## config.mk

```make
export PLATFORM = asap7
export DESIGN_NAME = cla_pipe_adder
export DESIGN_NICKNAME = d
export VERILOG_FILES = /design/src/rtl/cla_pkg.sv /design/src/rtl/cla_slice.sv /design/src/rtl/cla_pipe_adder.sv
export SDC_FILE = /design/constraint.sdc
export NUM_CORES = 1
export LEC_CHECK = 0
export ABC_AREA = 1
export ABC_CLOCK_PERIOD_IN_PS = 750
export BUFFER_PORTS_ARGS = -buffer_cell BUFx2_ASAP7_75t_R
export CAP_MARGIN = 20
export CORE_UTILIZATION = 60
export CORNER = BC
export DETAILED_ROUTE_END_ITERATION = 10
export GPL_ROUTABILITY_DRIVEN = 1
export HOLD_SLACK_MARGIN = 12.0
export PLACE_DENSITY_LB_ADDON = 0.1
export SETUP_SLACK_MARGIN = 20.0
export SLEW_MARGIN = 20
export SYNTH_ARGS = -nofsm -noshare
export SYNTH_HDL_FRONTEND = slang
export SYNTH_SLANG_ARGS = --single-unit
```

## constraint.sdc

```tcl
# times in ps, capacitances in fF
create_clock -name clk -period 750 [get_ports clk]
set_input_delay 0 -clock clk [delete_from_list [all_inputs] [get_ports clk]]
set_output_delay 0 -clock clk [all_outputs]
set_load 3 [all_outputs]
```

## src/rtl/cla_pkg.sv

```systemverilog
// Shared definitions for the pipelined carry-lookahead adder.
package cla_pkg;

    localparam int unsigned GROUP_DEFAULT = 4;
    localparam int unsigned GROUP_MAX     = 8;

    typedef struct packed {
        logic g;
        logic p;
    } gp_t;

    function automatic int unsigned slice_width(input int unsigned width, input int unsigned stages);
        return (stages == 0) ? 0 : width / stages;
    endfunction

    // Group generate/propagate over the low n bits of g/p.
    function automatic gp_t group_gp(input logic [GROUP_MAX-1:0] g,
                                     input logic [GROUP_MAX-1:0] p,
                                     input int unsigned n);
        gp_t r;
        r.g = 1'b0;
        r.p = 1'b1;
        for (int unsigned i = 0; i < GROUP_MAX; i++) begin
            if (i < n) begin
                r.g = g[i] | (p[i] & r.g);
                r.p = r.p & p[i];
            end
        end
        return r;
    endfunction

endpackage

```

## src/rtl/cla_slice.sv

```systemverilog
// Combinational SW-bit adder: per-group generate/propagate, lookahead across groups.
module cla_slice
    import cla_pkg::*;
#(
    parameter int unsigned SW    = 16,
    parameter int unsigned GROUP = GROUP_DEFAULT
) (
    input  logic [SW-1:0] a,
    input  logic [SW-1:0] b,
    input  logic          ci,
    output logic [SW-1:0] s,
    output logic          co,
    output logic          c_msb
);

    localparam int unsigned NG = SW / GROUP;

    logic [SW-1:0] g;
    logic [SW-1:0] p;
    logic [SW-1:0] c;
    logic [NG-1:0] gg;
    logic [NG-1:0] gpr;
    logic [NG:0]   cg;
    gp_t           t;
    logic          acc;

    assign g = a & b;
    assign p = a ^ b;

    always_comb begin
        gg  = '0;
        gpr = '0;
        cg  = '0;
        c   = '0;
        t   = '0;
        acc = 1'b0;
        for (int unsigned j = 0; j < NG; j++) begin
            t      = group_gp(GROUP_MAX'(g[j*GROUP +: GROUP]), GROUP_MAX'(p[j*GROUP +: GROUP]), GROUP);
            gg[j]  = t.g;
            gpr[j] = t.p;
        end
        // Each group carry is a flat sum-of-products of group G/P terms and ci.
        for (int unsigned j = 0; j <= NG; j++) begin
            acc = ci;
            for (int unsigned m = 0; m < j; m++) begin
                acc = gg[m] | (gpr[m] & acc);
            end
            cg[j] = acc;
        end
        for (int unsigned i = 0; i < SW; i++) begin
            acc = cg[i / GROUP];
            for (int unsigned m = (i / GROUP) * GROUP; m < i; m++) begin
                acc = g[m] | (p[m] & acc);
            end
            c[i] = acc;
        end
    end

    assign s     = p ^ c;
    assign co    = cg[NG];
    assign c_msb = c[SW-1];

endmodule

```

## src/rtl/cla_pipe_adder.sv

```systemverilog
// Pipelined CLA adder: STAGES slices with registered inter-slice carries and valid/ready flow control.
module cla_pipe_adder
    import cla_pkg::*;
#(
    parameter int unsigned WIDTH  = 32,
    parameter int unsigned STAGES = 2,
    parameter int unsigned GROUP  = GROUP_DEFAULT
) (
    input  logic             clk,
    input  logic             reset,
    input  logic             in_valid,
    output logic             in_ready,
    input  logic [WIDTH-1:0] a,
    input  logic [WIDTH-1:0] b,
    input  logic             cin,
    output logic             out_valid,
    input  logic             out_ready,
    output logic [WIDTH-1:0] sum,
    output logic             cout,
    output logic             ovf,
    output logic             zero
);

    localparam int unsigned SW = slice_width(WIDTH, STAGES);

    if (STAGES < 1 || STAGES > 8 || GROUP < 1 || GROUP > GROUP_MAX ||
        (WIDTH % (STAGES * GROUP)) != 0) begin : g_bad_params
        $error("cla_pipe_adder: WIDTH must be a multiple of STAGES*GROUP, STAGES in 1..8");
    end

    logic advance;

    // Whole pipeline moves together; only the output handshake can stall it.
    assign advance  = !out_valid || out_ready;
    assign in_ready = advance;

    for (genvar k = 0; k < STAGES; k++) begin : stg
        localparam int unsigned IW = WIDTH - k * SW;
        localparam int unsigned DW = (k + 1) * SW;

        logic [IW-1:0] a_in;
        logic [IW-1:0] b_in;
        logic          c_in;
        logic          v_in;
        logic [SW-1:0] s_sl;
        logic          co_sl;
        logic          msb_sl;
        logic [DW-1:0] s_next;
        logic          v_r;
        logic          c_r;
        logic [DW-1:0] s_r;

        if (k == 0) begin : g_first
            assign a_in   = a;
            assign b_in   = b;
            assign c_in   = cin;
            assign v_in   = in_valid;
            assign s_next = s_sl;
        end else begin : g_next
            assign a_in   = stg[k-1].g_hi.a_hi;
            assign b_in   = stg[k-1].g_hi.b_hi;
            assign c_in   = stg[k-1].c_r;
            assign v_in   = stg[k-1].v_r;
            assign s_next = {s_sl, stg[k-1].s_r};
        end

        cla_slice #(.SW(SW), .GROUP(GROUP)) u_slice (
            .a     (a_in[SW-1:0]),
            .b     (b_in[SW-1:0]),
            .ci    (c_in),
            .s     (s_sl),
            .co    (co_sl),
            .c_msb (msb_sl)
        );

        always_ff @(posedge clk) begin
            if (reset) begin
                v_r <= 1'b0;
                c_r <= 1'b0;
                s_r <= '0;
            end else if (advance) begin
                v_r <= v_in;
                c_r <= co_sl;
                s_r <= s_next;
            end
        end

        if (k < STAGES - 1) begin : g_hi
            logic [IW-SW-1:0] a_hi;
            logic [IW-SW-1:0] b_hi;
            logic             unused_msb;

            assign unused_msb = msb_sl;

            // Operand bits not yet added travel with the partial sum.
            always_ff @(posedge clk) begin
                if (reset) begin
                    a_hi <= '0;
                    b_hi <= '0;
                end else if (advance) begin
                    a_hi <= a_in[IW-1:SW];
                    b_hi <= b_in[IW-1:SW];
                end
            end
        end else begin : g_last
            logic ovf_r;
            logic zero_r;

            always_ff @(posedge clk) begin
                if (reset) begin
                    ovf_r  <= 1'b0;
                    zero_r <= 1'b0;
                end else if (advance) begin
                    ovf_r  <= msb_sl ^ co_sl;
                    zero_r <= (s_next == '0);
                end
            end
        end
    end

    assign out_valid = stg[STAGES-1].v_r;
    assign sum       = stg[STAGES-1].s_r;
    assign cout      = stg[STAGES-1].c_r;
    assign ovf       = stg[STAGES-1].g_last.ovf_r;
    assign zero      = stg[STAGES-1].g_last.zero_r;

endmodule
```

# [After elaboration in Yosys (flattened, before gate mapping)]
# Index checks and enable logic that the tools add are counted.
[word_totals] register_bits=86
[classes] bitwise_logic=143 reduce_logical=3
[ops] op="$and 1x1->1" count=80
[ops] op="$xor 16x16->16" count=4
[ops] op="$or 1x1->1" count=56
[ops] op="$and 16x16->16" count=2
[ops] op="$logic_not 32->1" count=1
[ops] op="$logic_not 1->1" count=1
[ops] op="$logic_or 1x1->1" count=1
[ops] op="$xor 1x1->1" count=1

# [Depth between registers and ports, before layout]
# Gate-level depths: netlist of the first run.
[depth] word_depth=20 mapped_depth=17 mapped_depth_nobuf=17

# [Cells and area by module]
# From an unflattened synthesis of the first run, not the netlist that was laid out.
[hier_totals] cells_unflattened=596 area_unflattened_um2=72.885
[modules_own_cells] module="cla_pipe_adder" instances=1 cells_per_inst=398 area_each_um2=51.249 seq_area_each_um2=25.078
[modules_own_cells] module="cla_slice" instances=2 cells_per_inst=99 area_each_um2=10.818 seq_area_each_um2=0.000

# [Least setup slack after synthesis of the first run]
# OpenSTA, ideal clock, no wires.
[synth_path] path_kind="register to register" start="register stg[0].g_hi.a_hi[7]" end="register stg[1].g_last.zero_r, in the netlist zero" setup_ps=14.6 t_arrival_ps=313.6 required_ps=735.4 path_slack_ps=421.9 stages_incl_launch_ff=18 cell_sequence="DFFHQNx1 > XOR2x1 > NAND2x1 > NOR2x1 > OAI21x1 > NAND2x1 > AOI21x1 > INVx1 > FAx1 > INVx1 > FAx1 > INVx1 > FAx1 > INVx1 > XOR2x2 > OR4x1 > OR4x1 > AOI21x1"
[synth_between] elab_chain_cells=14
[synth_rtl] item="start, declared" line_no="cla_pipe_adder.sv:89" source="logic [IW-SW-1:0] a_hi;"
[synth_rtl] item="start signal, assigned" line_no="cla_pipe_adder.sv:101" source="a_hi <= a_in[IW-1:SW];"
[synth_rtl] item="$xor 16x16->16" line_no="cla_slice.sv:28" source="assign p = a ^ b;"
[synth_rtl] item="$and 1x1->1 (on tied branches)" line_no="cla_pkg.sv:25, cla_pkg.sv:26"
[synth_rtl] item="$or 1x1->1 or $and 1x1->1 (tied branches)" line_no="cla_pkg.sv:25, cla_slice.sv:46"
[synth_rtl] item="$or 1x1->1" line_no="cla_slice.sv:46" source="acc = gg[m] | (gpr[m] & acc);"
[synth_rtl] item="$and 1x1->1" line_no="cla_slice.sv:46"
[synth_rtl] item="$or 1x1->1" line_no="cla_slice.sv:46"
[synth_rtl] item="$and 1x1->1" line_no="cla_slice.sv:53" source="acc = g[m] | (p[m] & acc);"
[synth_rtl] item="$or 1x1->1" line_no="cla_slice.sv:53"
[synth_rtl] item="$and 1x1->1" line_no="cla_slice.sv:53"
[synth_rtl] item="$or 1x1->1" line_no="cla_slice.sv:53"
[synth_rtl] item="$and 1x1->1" line_no="cla_slice.sv:53"
[synth_rtl] item="$or 1x1->1" line_no="cla_slice.sv:53"
[synth_rtl] item="$xor 16x16->16 (*)" line_no="cla_slice.sv:59" source="assign s = p ^ c;"
[synth_rtl] item="$logic_not 32->1 (*)" line_no="cla_pipe_adder.sv:115" source="zero_r <= (s_next == '0);"
[synth_rtl] item="end signal, assigned" line_no="cla_pipe_adder.sv:115"
[synth_rtl] item="end, declared" line_no="cla_pipe_adder.sv:107" source="logic zero_r;"
# Every way passes the cells marked *; elsewhere a longest branch is shown, timed or not.
# A chain may end at the register's enable or synchronous reset.

# [Worst setup path after layout of the first run]
[layout_path] start="register stg[0].g_hi.a_hi[3]" end="register stg[1].g_last.zero_r, in the netlist zero"
[layout_between] elab_chain_cells=16
[layout_rtl] item="$xor 16x16->16" line_no="cla_slice.sv:28"
[layout_rtl] item="$and 1x1->1 (on tied branches)" line_no="cla_pkg.sv:25, cla_pkg.sv:26"
[layout_rtl] item="$or 1x1->1 or $and 1x1->1 (tied branches)" line_no="cla_pkg.sv:25, cla_slice.sv:46"
[layout_rtl] item="$or 1x1->1" line_no="cla_slice.sv:46"
[layout_rtl] item="$and 1x1->1" line_no="cla_slice.sv:46"
[layout_rtl] item="$or 1x1->1" line_no="cla_slice.sv:46"
[layout_rtl] item="$and 1x1->1" line_no="cla_slice.sv:46"
[layout_rtl] item="$or 1x1->1" line_no="cla_slice.sv:46"
[layout_rtl] item="$and 1x1->1" line_no="cla_slice.sv:53"
[layout_rtl] item="$or 1x1->1" line_no="cla_slice.sv:53"
[layout_rtl] item="$and 1x1->1" line_no="cla_slice.sv:53"
[layout_rtl] item="$or 1x1->1" line_no="cla_slice.sv:53"
[layout_rtl] item="$and 1x1->1" line_no="cla_slice.sv:53"
[layout_rtl] item="$or 1x1->1" line_no="cla_slice.sv:53"
[layout_rtl] item="$xor 16x16->16 (*)" line_no="cla_slice.sv:59"
[layout_rtl] item="$logic_not 32->1 (*)" line_no="cla_pipe_adder.sv:115"
# Marks and branches as above.

==> impl_results.rst, run 1 <==
.. list-table::
   :header-rows: 1

   * - Metric
     - Value
   * - Clock latency on the worst-skew pair
     - 48 ps
   * - Cell with the biggest individual delay on the critical path
     - DFFHQNx1
   * - Number of search-and-repair iterations in the first detailed-routing pass
     - 4
   * - Antenna diodes
     - 0
   * - X dimension of the die
     - 12.66 um
   * - Clock edge transition at the registers on the reported setup and hold paths
     - around 28 ps
   * - Critical path class
     - flop to flop
   * - Setup tns final
     - 0 ps
   * - Synth Flop Type
     - DFFHQNx1
   * - Final count of pins violating max slew
     - 0
   * - Period minus WS final
     - 350.7 ps
   * - Final Cycle Share
     - 46.76%
   * - Fraction of power consumed by combinational cells
     - between 30% and 40%
   * - Part of the total power dissipated in sequential elements
     - between 40% and 50%
   * - Register bit count reported by yosys
     - 86
   * - Switching Fraction
     - a little under a third
   * - Reg-to-reg critical path startpoint
     - stg[0].g_hi.a_hi[3]
   * - Number of warning messages in the yosys log
     - 1
   * - Unrepaired setup endpoints after global routing
     - false
   * - Top library cells by usage in the layout, fill and taps aside
     - BUFx2, OA21x2, INVx1
   * - IO Count
     - between 100 and 150
   * - Critical path's largest stage delay
     - 52 ps
   * - Most common library cell in the layout ignoring fill and taps
     - BUFx2
   * - Actual slew at the worst max-slew pin
     - 252.8 ps
   * - Filler cells
     - roughly 480
   * - Reg-to-reg critical path endpoint
     - zero
   * - Worst Hold Class
     - input port to flop
   * - Cell-internal power
     - between 300 and 400 uW
   * - Most common cell on crit path
     - INVx1
   * - Number of gates resized after cts
     - 0
   * - Crit path buf inv count
     - 4
   * - Worst Hold End
     - stg[0].s_r[13]
   * - Total GRT Usage
     - 10.92%
   * - P per Cell Area
     - 4926 nW/um^2
   * - Top cell type's share of synthesized area
     - a little under two fifths
   * - CTS H-Tree Depth
     - 3
   * - Worst-path fanout max
     - 3
   * - Die height
     - 12.66 um
   * - Area inside the core boundary
     - 111.5 um^2
   * - Root buffer selected by CTS
     - BUFx2
   * - Clock tree from TritonCTS
     - built
   * - Endpoint class of the critical path
     - flop
   * - Number of cells on the worst hold path
     - 6
   * - Global-route wire length before repair
     - 2344 um
   * - CTS buffer count
     - 9
   * - Cell-by-cell listing of the critical path
     - XOR2x1 -> NAND2x1 -> AOI21x1 -> OAI21x1 -> NAND2x1 -> AOI21x1 -> INVx1 -> FAx1 -> INVx1 -> FAx1 -> INVx1 -> FAx1 -> INVx1 -> XOR2x2 -> OR4x1 -> OR4x1 -> AOI21x1
   * - Mapped Nets
     - 625
   * - Outcome
     - finished clean
   * - Required arrival time at the worst endpoint
     - 786 ps
   * - Startpoint of the tightest hold check path
     - reset
   * - Maximum clock insertion buffer count
     - 2
   * - Cells after Synth
     - 532
   * - Buffer count from post-CTS setup fixing
     - 0
   * - DRT iter0 DRCs
     - 137
   * - Switching power total
     - roughly 140 uW
   * - Final setup violating endpoints
     - 0
   * - Number of hold buffers added after CTS
     - 144
   * - Crit path launch type
     - flop
   * - ANT nets after route
     - 0
   * - Headroom to the max-slew limit
     - 21.01%
   * - Max-cap violation count
     - 0
   * - Async set or reset register ratio after synthesis
     - 0%
   * - Largest net degree at the start of global routing
     - 75
   * - Kind of cell adding the most delay to the critical path
     - simple AND/OR/NAND/NOR gates
   * - Effective utilization at floorplan
     - between 60% and 70%
   * - Remaining Overflow, GRT
     - 0
   * - Max frequency
     - around 2900 MHz
   * - Share of final-layout standard cells stronger than drive strength 1
     - 59.72%
   * - Number of vias after detailed routing
     - 5682
   * - Leak Pwr
     - 0.05676 uW
   * - GPL Wtd Cong
     - 0.5286
   * - Clk network pwr share
     - 19.9%
   * - Average wire per cell in the routed design
     - 1.654 um
   * - Final-stage net count
     - 938
   * - Syn-to-layout area delta
     - 37.58%
   * - Setup clock skew after layout
     - roughly 4.1 ps
   * - Library cell with the largest summed area after synthesis
     - DFFHQNx1
   * - Sink count of the clock tree
     - 86
   * - Count of port buffers added during placement
     - roughly 110
   * - Data arrival time of the critical path
     - 387 ps
   * - Via count of the first global-routing pass
     - 5452
   * - Portion of the post-synthesis area used by sequential elements
     - 36.79%
   * - Total wire length
     - 1533 um
   * - DP HPWL
     - 948.7 um
   * - Power Total
     - 461.9 uW
   * - Worst IR drop on VDD
     - 2946 uV
   * - Cell count of the worst reg-to-reg path
     - 17
   * - Summed instance area of the synthesized netlist
     - 68.16 um^2
   * - Syn_area_per_cell
     - 0.1281 um^2
   * - Leading cell types by total area after synthesis
     - DFFHQNx1, OA21x2, FAx1
   * - # DRC
     - 0
   * - Number of cell rows
     - 39
   * - Number of endpoints with negative hold slack in the final report
     - 0
   * - FF-to-FF setup slack
     - around 400 ps
   * - Via density per instance
     - 6.129
   * - Area enclosed by the die boundary
     - ~160 um^2
   * - Count of different cell masters after synthesis
     - 35
cells by family (layout without fill, tap and decap cells):
group                      Yosys count  in the layout  share of synthesized area (%)
DFF                                 86             86                          36.79
and+or+nand+nor                     61             61                          8.578
xor gates and xnor gates            22             22                          5.283
AOI/OAI and AO/OA                  199            199                          31.27
buffers and inverters              136            453                          10.12
adders and majority gates           28             28                          7.957
per-stage QoR:
stage	area [um^2]	util (%)	hold slack, ps	std cells	setup WS [ps]
6_report	93.78	84.14	12.68	927	399.3
5_1_grt	93.78	84.14	11.85	927	385.8
4_1_cts	88.09	79.04	-23.99	849	399.8
3_5_place_dp	76.25	68.42	22.79	690	407.2
3_3_place_gp	76.25	68.42	22.50	690	413.3
2_1_floorplan	68.16	-	10.35	532	421.9
synthesized netlist by cell type (2+ instances only):
cell and instances:
NAND3x1 2, DFFHQNx1 86, OR5x1 2, INVx2 7, XOR2x2 16, AO22x1 4
AND4x1 3, OA21x2 104, AOI22x1 7, MAJx2 4, FAx1 24, AND2x2 8
OAI22x1 2, BUFx3 4, INVx1 102, XOR2x1 3, OA211x2 12, AO21x2 2
OA22x2 2, OAI21x1 8, NAND2x1 25, OR4x1 6, XNOR2x1 2, BUFx2 23
OR2x2 3, AO21x1 26, AOI21x1 31, NOR2x1 7
flip-flops by register name (all words and copies together), names as in the netlist:
signal         flops
cout               1
out_valid          1
ovf                1
stg.c_r            1
stg.g_hi.a_hi     16
stg.g_hi.b_hi     16
stg.s_r           16
stg.v_r            1
sum               32
zero               1
worst max-delay path by stage:
stage	from	endpoint	slack, ps	cells past startpoint
after floorplan	stg[0].g_hi.a_hi[7]	zero	422	17
after detailed placement	stg[0].g_hi.a_hi[7]	zero	407	17
final	stg[0].g_hi.a_hi[3]	zero	399	17
after global placement	stg[0].g_hi.a_hi[7]	zero	413	17
after global routing	stg[0].g_hi.a_hi[3]	zero	386	17
after CTS	stg[0].g_hi.a_hi[7]	zero	400	17
final cells by class:
| type | instances | area [um^2] | share of cell area (%) |
|---|---|---|---|
| clock buffers | 15 | 1.341 | 1.430 |
| multi-input cells | 310 | 36.19 | 38.59 |
| well taps | 78 | 2.274 | 2.425 |
| inverters | 109 | 4.884 | 5.208 |
| flip-flops and latches | 86 | 25.08 | 26.74 |
| repair buffers | 329 | 24.01 | 25.61 |
power groups by stage:
stage	Clock, uW	Sequential [uW]	Combinational (uW)
5_1_grt	97.8	208	170
4_1_cts	92.4	206	147
3_3_place_gp	0	213	126
3_5_place_dp	0	213	127
6_report	91.8	207	164
2_1_floorplan	0	212	100
worst min-delay path: stages:
cell and delay (ps):
BUFx2 10, BUFx2 11, BUFx2 21, AO21x1 14, AOI21x1 5, BUFx2 12
layer usage:
metal	vias up	global-route usage, %	wire length (um)
M7	-	0	0
M6	0	0	0
M5	0	3.321	57
M4	64	3.215	131
M3	352	23.28	826
M2	2971	23.28	517
M1	2295	-	-
No activity file was read; power rests on OpenSTA's default activity.
==> run 2, diff against run 1 <==
Settings changed: ABC_CLOCK_PERIOD_IN_PS 750 to 340, CORE_UTILIZATION 60 to 56.
Clock period 750 ps to 340 ps, I/O delays scaled along.
==> impl_results.rst, run 2 (synthesis results as in run 1) <==
.. list-table::
   :header-rows: 1

   * - Metric
     - Value
   * - Outcome
     - finished clean
   * - Post-route cell area
     - 96.23 um^2
   * - Number of endpoints with negative hold slack in the final report
     - 0
   * - Via count of the first global-routing pass
     - 5376
   * - Startpoint of the worst setup timing path
     - stg[0].g_hi.a_hi[3]
   * - Endpoint class of the critical path
     - flop
   * - Die height
     - between 10 and 15 um
   * - Period minus WS final
     - 329.4 ps
   * - Total wire length
     - 1558 um
   * - Flip-flop count of the largest register after layout
     - 32
   * - Worst-path fanout max
     - 2
   * - Share of final-layout standard cells stronger than drive strength 1
     - 60.47%
   * - Total GRT Usage
     - 10.78%
   * - Number of cell rows
     - 40
   * - Clock latency on the worst-skew pair
     - 49 ps
   * - Remaining Overflow, GRT
     - 0
   * - Hold Slack
     - around 10 ps
   * - Top library cells by usage in the layout, fill and taps aside
     - BUFx2, OA21x2, INVx1
   * - Crit path launch type
     - flop
   * - Syn-to-layout area delta
     - 41.18%
   * - Setup tns final
     - 0 ps
   * - Actual slew at the worst max-slew pin
     - 129.7 ps
   * - Sink count of the clock tree
     - between 80 and 90
   * - Final setup violating endpoints
     - 0
   * - DRT iter0 DRCs
     - 130
   * - Clock edge transition at the registers on the reported setup and hold paths
     - 20 ps
   * - Largest net degree at the start of global routing
     - between 90 and 100
   * - Area inside the core boundary
     - 118.4 um^2
   * - Reg-to-reg critical path endpoint
     - zero
   * - FF-to-FF setup slack
     - around 11 ps
   * - IO Count
     - 106
   * - GPL Wtd Cong
     - around 0.55
   * - Total cell area at the placement stage
     - 77.55 um^2
   * - Data arrival time of the critical path
     - roughly 370 ps
   * - Leak Pwr
     - 0.06030 uW
   * - P per Cell Area
     - 12220 nW/um^2
   * - DP HPWL
     - 968.2 um
   * - Final-stage net count
     - 943
   * - Root buffer selected by CTS
     - BUFx4
   * - Cell count of the worst reg-to-reg path
     - 17
   * - CTS buffer count
     - 9
   * - Antenna diodes
     - 0
   * - Number of vias after detailed routing
     - roughly 5700
   * - CTS H-Tree Depth
     - 3
   * - Unrepaired setup endpoints after global routing
     - true
   * - Required arrival time at the worst endpoint
     - 377 ps
   * - Worst IR drop on VDD
     - 8305 uV
   * - Maximum clock insertion buffer count
     - 2
   * - Worst Hold Class
     - input port to flop
   * - Final count of pins violating max slew
     - 0
   * - Filler cells
     - between 500 and 600
   * - Via density per instance
     - 6.140
   * - Average wire per cell in the routed design
     - 1.666 um
   * - Area enclosed by the die boundary
     - 169.8 um^2
   * - # DRC
     - 0
   * - Reg-to-reg critical path startpoint
     - stg[0].g_hi.a_hi[3]
   * - Setup clock skew after layout
     - about 3.5 ps
   * - Clock tree from TritonCTS
     - built
   * - Core occupancy in the finished layout
     - 81.28%
   * - Max-cap violation count
     - 0
   * - Effective utilization at floorplan
     - 57.57%
   * - X dimension of the die
     - 13.03 um
   * - Final Cycle Share
     - 96.88%
   * - Number of search-and-repair iterations in the first detailed-routing pass
     - 2
   * - Global-route wire length before repair
     - 2387 um
   * - Count of port buffers added during placement
     - 105
   * - ANT nets after route
     - 0
   * - End of the critical path
     - zero
   * - Most common library cell in the layout ignoring fill and taps
     - BUFx2
   * - Max frequency
     - a little over 3000 MHz
   * - Critical path class
     - flop to flop
   * - Headroom to the max-slew limit
     - 59.48%
## run 2: cell count changes in the layout (fill, tap and decap cells not counted)
cell	before	now
DFFHQNx1	86	84
INVx3	0	1
DFFHQNx2	0	2
BUFx4	0	9
INVx1	101	99
BUFx24	0	3
BUFx3	2	24
BUFx6f	0	3
BUFx2	339	307
INVx2	8	10
## run 2: cell type report
type / count / area, um^2 / area share [%]
repair buffers: 334 / 24.92 / 25.89
multi-input cells: 310 / 36.19 / 37.61
well taps: 80 / 2.333 / 2.424
inverters: 109 / 4.913 / 5.106
clock buffers: 15 / 2.697 / 2.803
clock inverters: 1 / 0.07290 / 0.07576
flip-flops and latches: 86 / 25.11 / 26.09
## run 2: per-stage QoR
stage                     std cells  power, uW  worst slack [ps]
final                           935       1176             10.59
after global routing            935       1203            -3.109
after CTS                       879       1149             13.78
after detailed placement        704      756.0             5.089
after global placement          704      753.9             10.48
after floorplan                 532      688.3             12.48
## run 2: critical path, cell delays in order, from the launching register on
cell and delay, ps:
DFFHQNx1 46, XOR2x1 25, NAND2x1 12, AOI21x1 10, OAI21x1 14, NAND2x1 12, AOI21x1 12, INVx1 11
FAx1 16, INVx1 12, FAx1 17, INVx1 12, FAx1 21, INVx1 14, XOR2x2 22, OR4x1 24
OR4x1 26, AOI21x1 9
## run 2: worst min path at each step
| stage | startpoint | endpoint | slack (ps) | cells past startpoint |
|---|---|---|---|---|
| after floorplan | cin | stg[0].s_r[0] | 10 | 2 |
| after global placement | b[23] | stg[0].g_hi.b_hi[7] | 22 | 2 |
| after detailed placement | b[23] | stg[0].g_hi.b_hi[7] | 23 | 2 |
| final | b[8] | stg[0].s_r[8] | 10 | 6 |
| after CTS | reset | zero | -16 | 2 |
| after global routing | a[26] | stg[0].g_hi.a_hi[10] | 11 | 6 |
## run 2: layer usage
metal,wire [um],share of wire (%),track usage [%]
M3,829,53,22.78
M2,535,34,23.75
M5,56,3.6,3.393
M7,0,0,0
M6,0,0,0
M4,136,8.7,2.595
## run 2: power by group
group	total (uW)	switching, uW	internal, uW
clock	355	139	215
combinational	368	165	203
sequential	453	24.3	429
## run 2: timing repair
item,4_1_cts,5_1_grt
endpoints found under the hold margin,72,48
endpoints found under the setup margin,1,1
pin swaps,9,3
setup buffers,11,2
gates resized for setup,3,0
hold buffers,148,54
==> run 3, diff against run 2 <==
Settings changed: REMOVE_ABC_BUFFERS from default to 1.
==> impl_results.rst, run 3 (synthesis results as in run 1) <==
.. list-table::
   :header-rows: 1

   * - Metric
     - Value
   * - Outcome
     - finished clean
   * - Clock tree from TritonCTS
     - built
   * - Top library cells by usage in the layout, fill and taps aside
     - BUFx2, OA21x2, INVx1
   * - CTS buffer count
     - 9
   * - Post-Place Cells
     - 703
   * - Post-layout instance count excluding filler cells
     - 941
   * - Startpoint of the tightest hold check path
     - b[10]
   * - Critical path class
     - flop to flop
   * - Count of port buffers added during placement
     - ~110
   * - Highest routed metal layer
     - M5
   * - Hold Slack
     - 13.51 ps
   * - Flip-flop count of the largest register after layout
     - 32
   * - Required arrival time at the worst endpoint
     - 376 ps
   * - Antenna diodes
     - 0
   * - Actual slew at the worst max-slew pin
     - roughly 130 ps
   * - Reg-to-reg critical path endpoint
     - zero
   * - Number of cell rows
     - 40
   * - M3 layer wire length in the routed design
     - 820 um
   * - Endpoint class of the critical path
     - flop
   * - Root buffer selected by CTS
     - BUFx4
   * - Effective utilization at floorplan
     - a little under three fifths
   * - Sink count of the clock tree
     - 86
   * - CTS H-Tree Depth
     - 3
   * - Share of final-layout standard cells stronger than drive strength 1
     - 60.39%
   * - Cell count of the worst reg-to-reg path
     - 17
   * - DRT iter0 DRCs
     - 135
   * - Headroom to the max-slew limit
     - between 60% and 70%
   * - Clock latency on the worst-skew pair
     - 47 ps
   * - Remaining Overflow, GRT
     - 0
   * - Leak Pwr
     - 0.06004 uW
   * - Clock edge transition at the registers on the reported setup and hold paths
     - 19 ps
   * - Average wire per cell in the routed design
     - between 1.5 and 2 um
   * - M2 routed wirelength after detailed routing
     - 523 um
   * - Final setup violating endpoints
     - 0
   * - # DRC
     - 0
   * - Max-cap violation count
     - 0
   * - M4 Wirelength
     - 138 um
   * - DP HPWL
     - 947.4 um
   * - Power Total
     - between 1000 and 1500 uW
   * - Die height
     - between 10 and 15 um
   * - Maximum clock insertion buffer count
     - 2
   * - FF-to-FF setup slack
     - 14 ps
   * - Global-route wire length before repair
     - 2366 um
   * - GPL Wtd Cong
     - between 0.5 and 0.6
   * - Number of vias after detailed routing
     - 5723
   * - Largest net degree at the start of global routing
     - 98
   * - Worst IR drop on VDD
     - roughly 7300 uV
   * - Period minus WS final
     - 326.4 ps
   * - Total GRT Usage
     - about a tenth
   * - Unrepaired setup endpoints after global routing
     - true
   * - ANT nets after route
     - 0
   * - Area inside the core boundary
     - 118.4 um^2
   * - Max frequency
     - just over 3000 MHz
   * - Final-stage net count
     - between 900 and 1000
   * - Most common library cell in the layout ignoring fill and taps
     - BUFx2
   * - Number of cells on the worst hold path
     - 6
   * - Worst Hold Class
     - input port to flop
   * - Final Cycle Share
     - between 90 and 100%
   * - Number of endpoints with negative hold slack in the final report
     - 0
   * - Via density per instance
     - around 6
   * - P per Cell Area
     - 11850 nW/um^2
   * - Minimum setup slack in the final design
     - 13.60 ps
   * - IO Count
     - 106
   * - X dimension of the die
     - 13.03 um
   * - Area enclosed by the die boundary
     - 169.8 um^2
   * - Final count of pins violating max slew
     - 0
   * - Number of search-and-repair iterations in the first detailed-routing pass
     - 4
   * - Worst-path fanout max
     - 3
   * - Setup clock skew after layout
     - ~2.8 ps
   * - Core occupancy in the finished layout
     - 81.34%
   * - Worst Hold End
     - stg[0].s_r[10]
   * - Data arrival time of the critical path
     - ~360 ps
   * - Reg-to-reg critical path startpoint
     - stg[0].g_hi.b_hi[5]
   * - Syn-to-layout area delta
     - 41.28%
   * - Pre-CTS setup slack
     - 7.855 ps
   * - Via count of the first global-routing pass
     - 5474
   * - Total wire length
     - 1532 um
   * - Crit path launch type
     - flop
run 3: worst max-delay path by stage:
stage,from,endpoint,slack [ps],depth (start not counted)
3_3_place_gp,stg[0].g_hi.a_hi[3],zero,13,17
3_5_place_dp,stg[0].g_hi.a_hi[3],zero,8,17
5_1_grt,stg[0].g_hi.b_hi[5],zero,-0.9,17
2_1_floorplan,out_valid,zero,-106,6
4_1_cts,stg[0].g_hi.b_hi[3],zero,10,17
6_report,stg[0].g_hi.b_hi[5],zero,14,17
run 3: what timing repair did:
item | in CTS | in global routing
pin swaps | 7 | 6
gates cloned | 0 | 0
hold buffers | 147 | 64
endpoints found under the setup margin | 1 | 1
endpoints found under the hold margin | 65 | 42
setup buffers | 8 | 4
resized for setup | 0 | 1
run 3: critical path, cell delays in order (launching register included):
cell and delay (ps):
DFFHQNx1 48, XOR2x2 30, NAND2x1 8, NOR2x1 11
OAI21x1 12, NAND2x1 14, AOI21x1 12, INVx1 11
FAx1 14, INVx1 13, FAx1 14, INVx1 13
FAx1 18, INVx1 14, XOR2x2 22, OR4x1 24
OR4x1 26, AOI21x1 9
run 3: metrics by stage:
step / setup TNS (ps) / instance area (um^2)
finish: 0 / 96.30
floorplan: -4467 / 66.13
global route: -0.8593 / 96.30
CTS: 0 / 91.27
detailed placement: 0 / 77.45
global placement: 0 / 77.45
run 3: power by group:
part / internal, uW / total (uW) / switching [uW] / leakage, uW
Clock: 188 / 319 / 131 / 0.00214
Sequential: 429 / 453 / 23.9 / 0.0138
Combinational: 204 / 369 / 165 / 0.0441
run 3: area by class of cell:
cell class              instances  area (um^2)
multi-input cells             310        36.19
inverters                     109        4.899
flip-flops and latches         86        25.08
repair buffers                341        25.40
well taps                      80        2.333
clock buffers                  15        2.406
fillers                       558        22.09
run 3: layer usage:
layer,global-route usage (%),vias up
M7,0,-
M4,3.357,72
M1,-,2320
M2,22.70,3024
M3,22.89,307
M5,2.926,0
M6,0,0
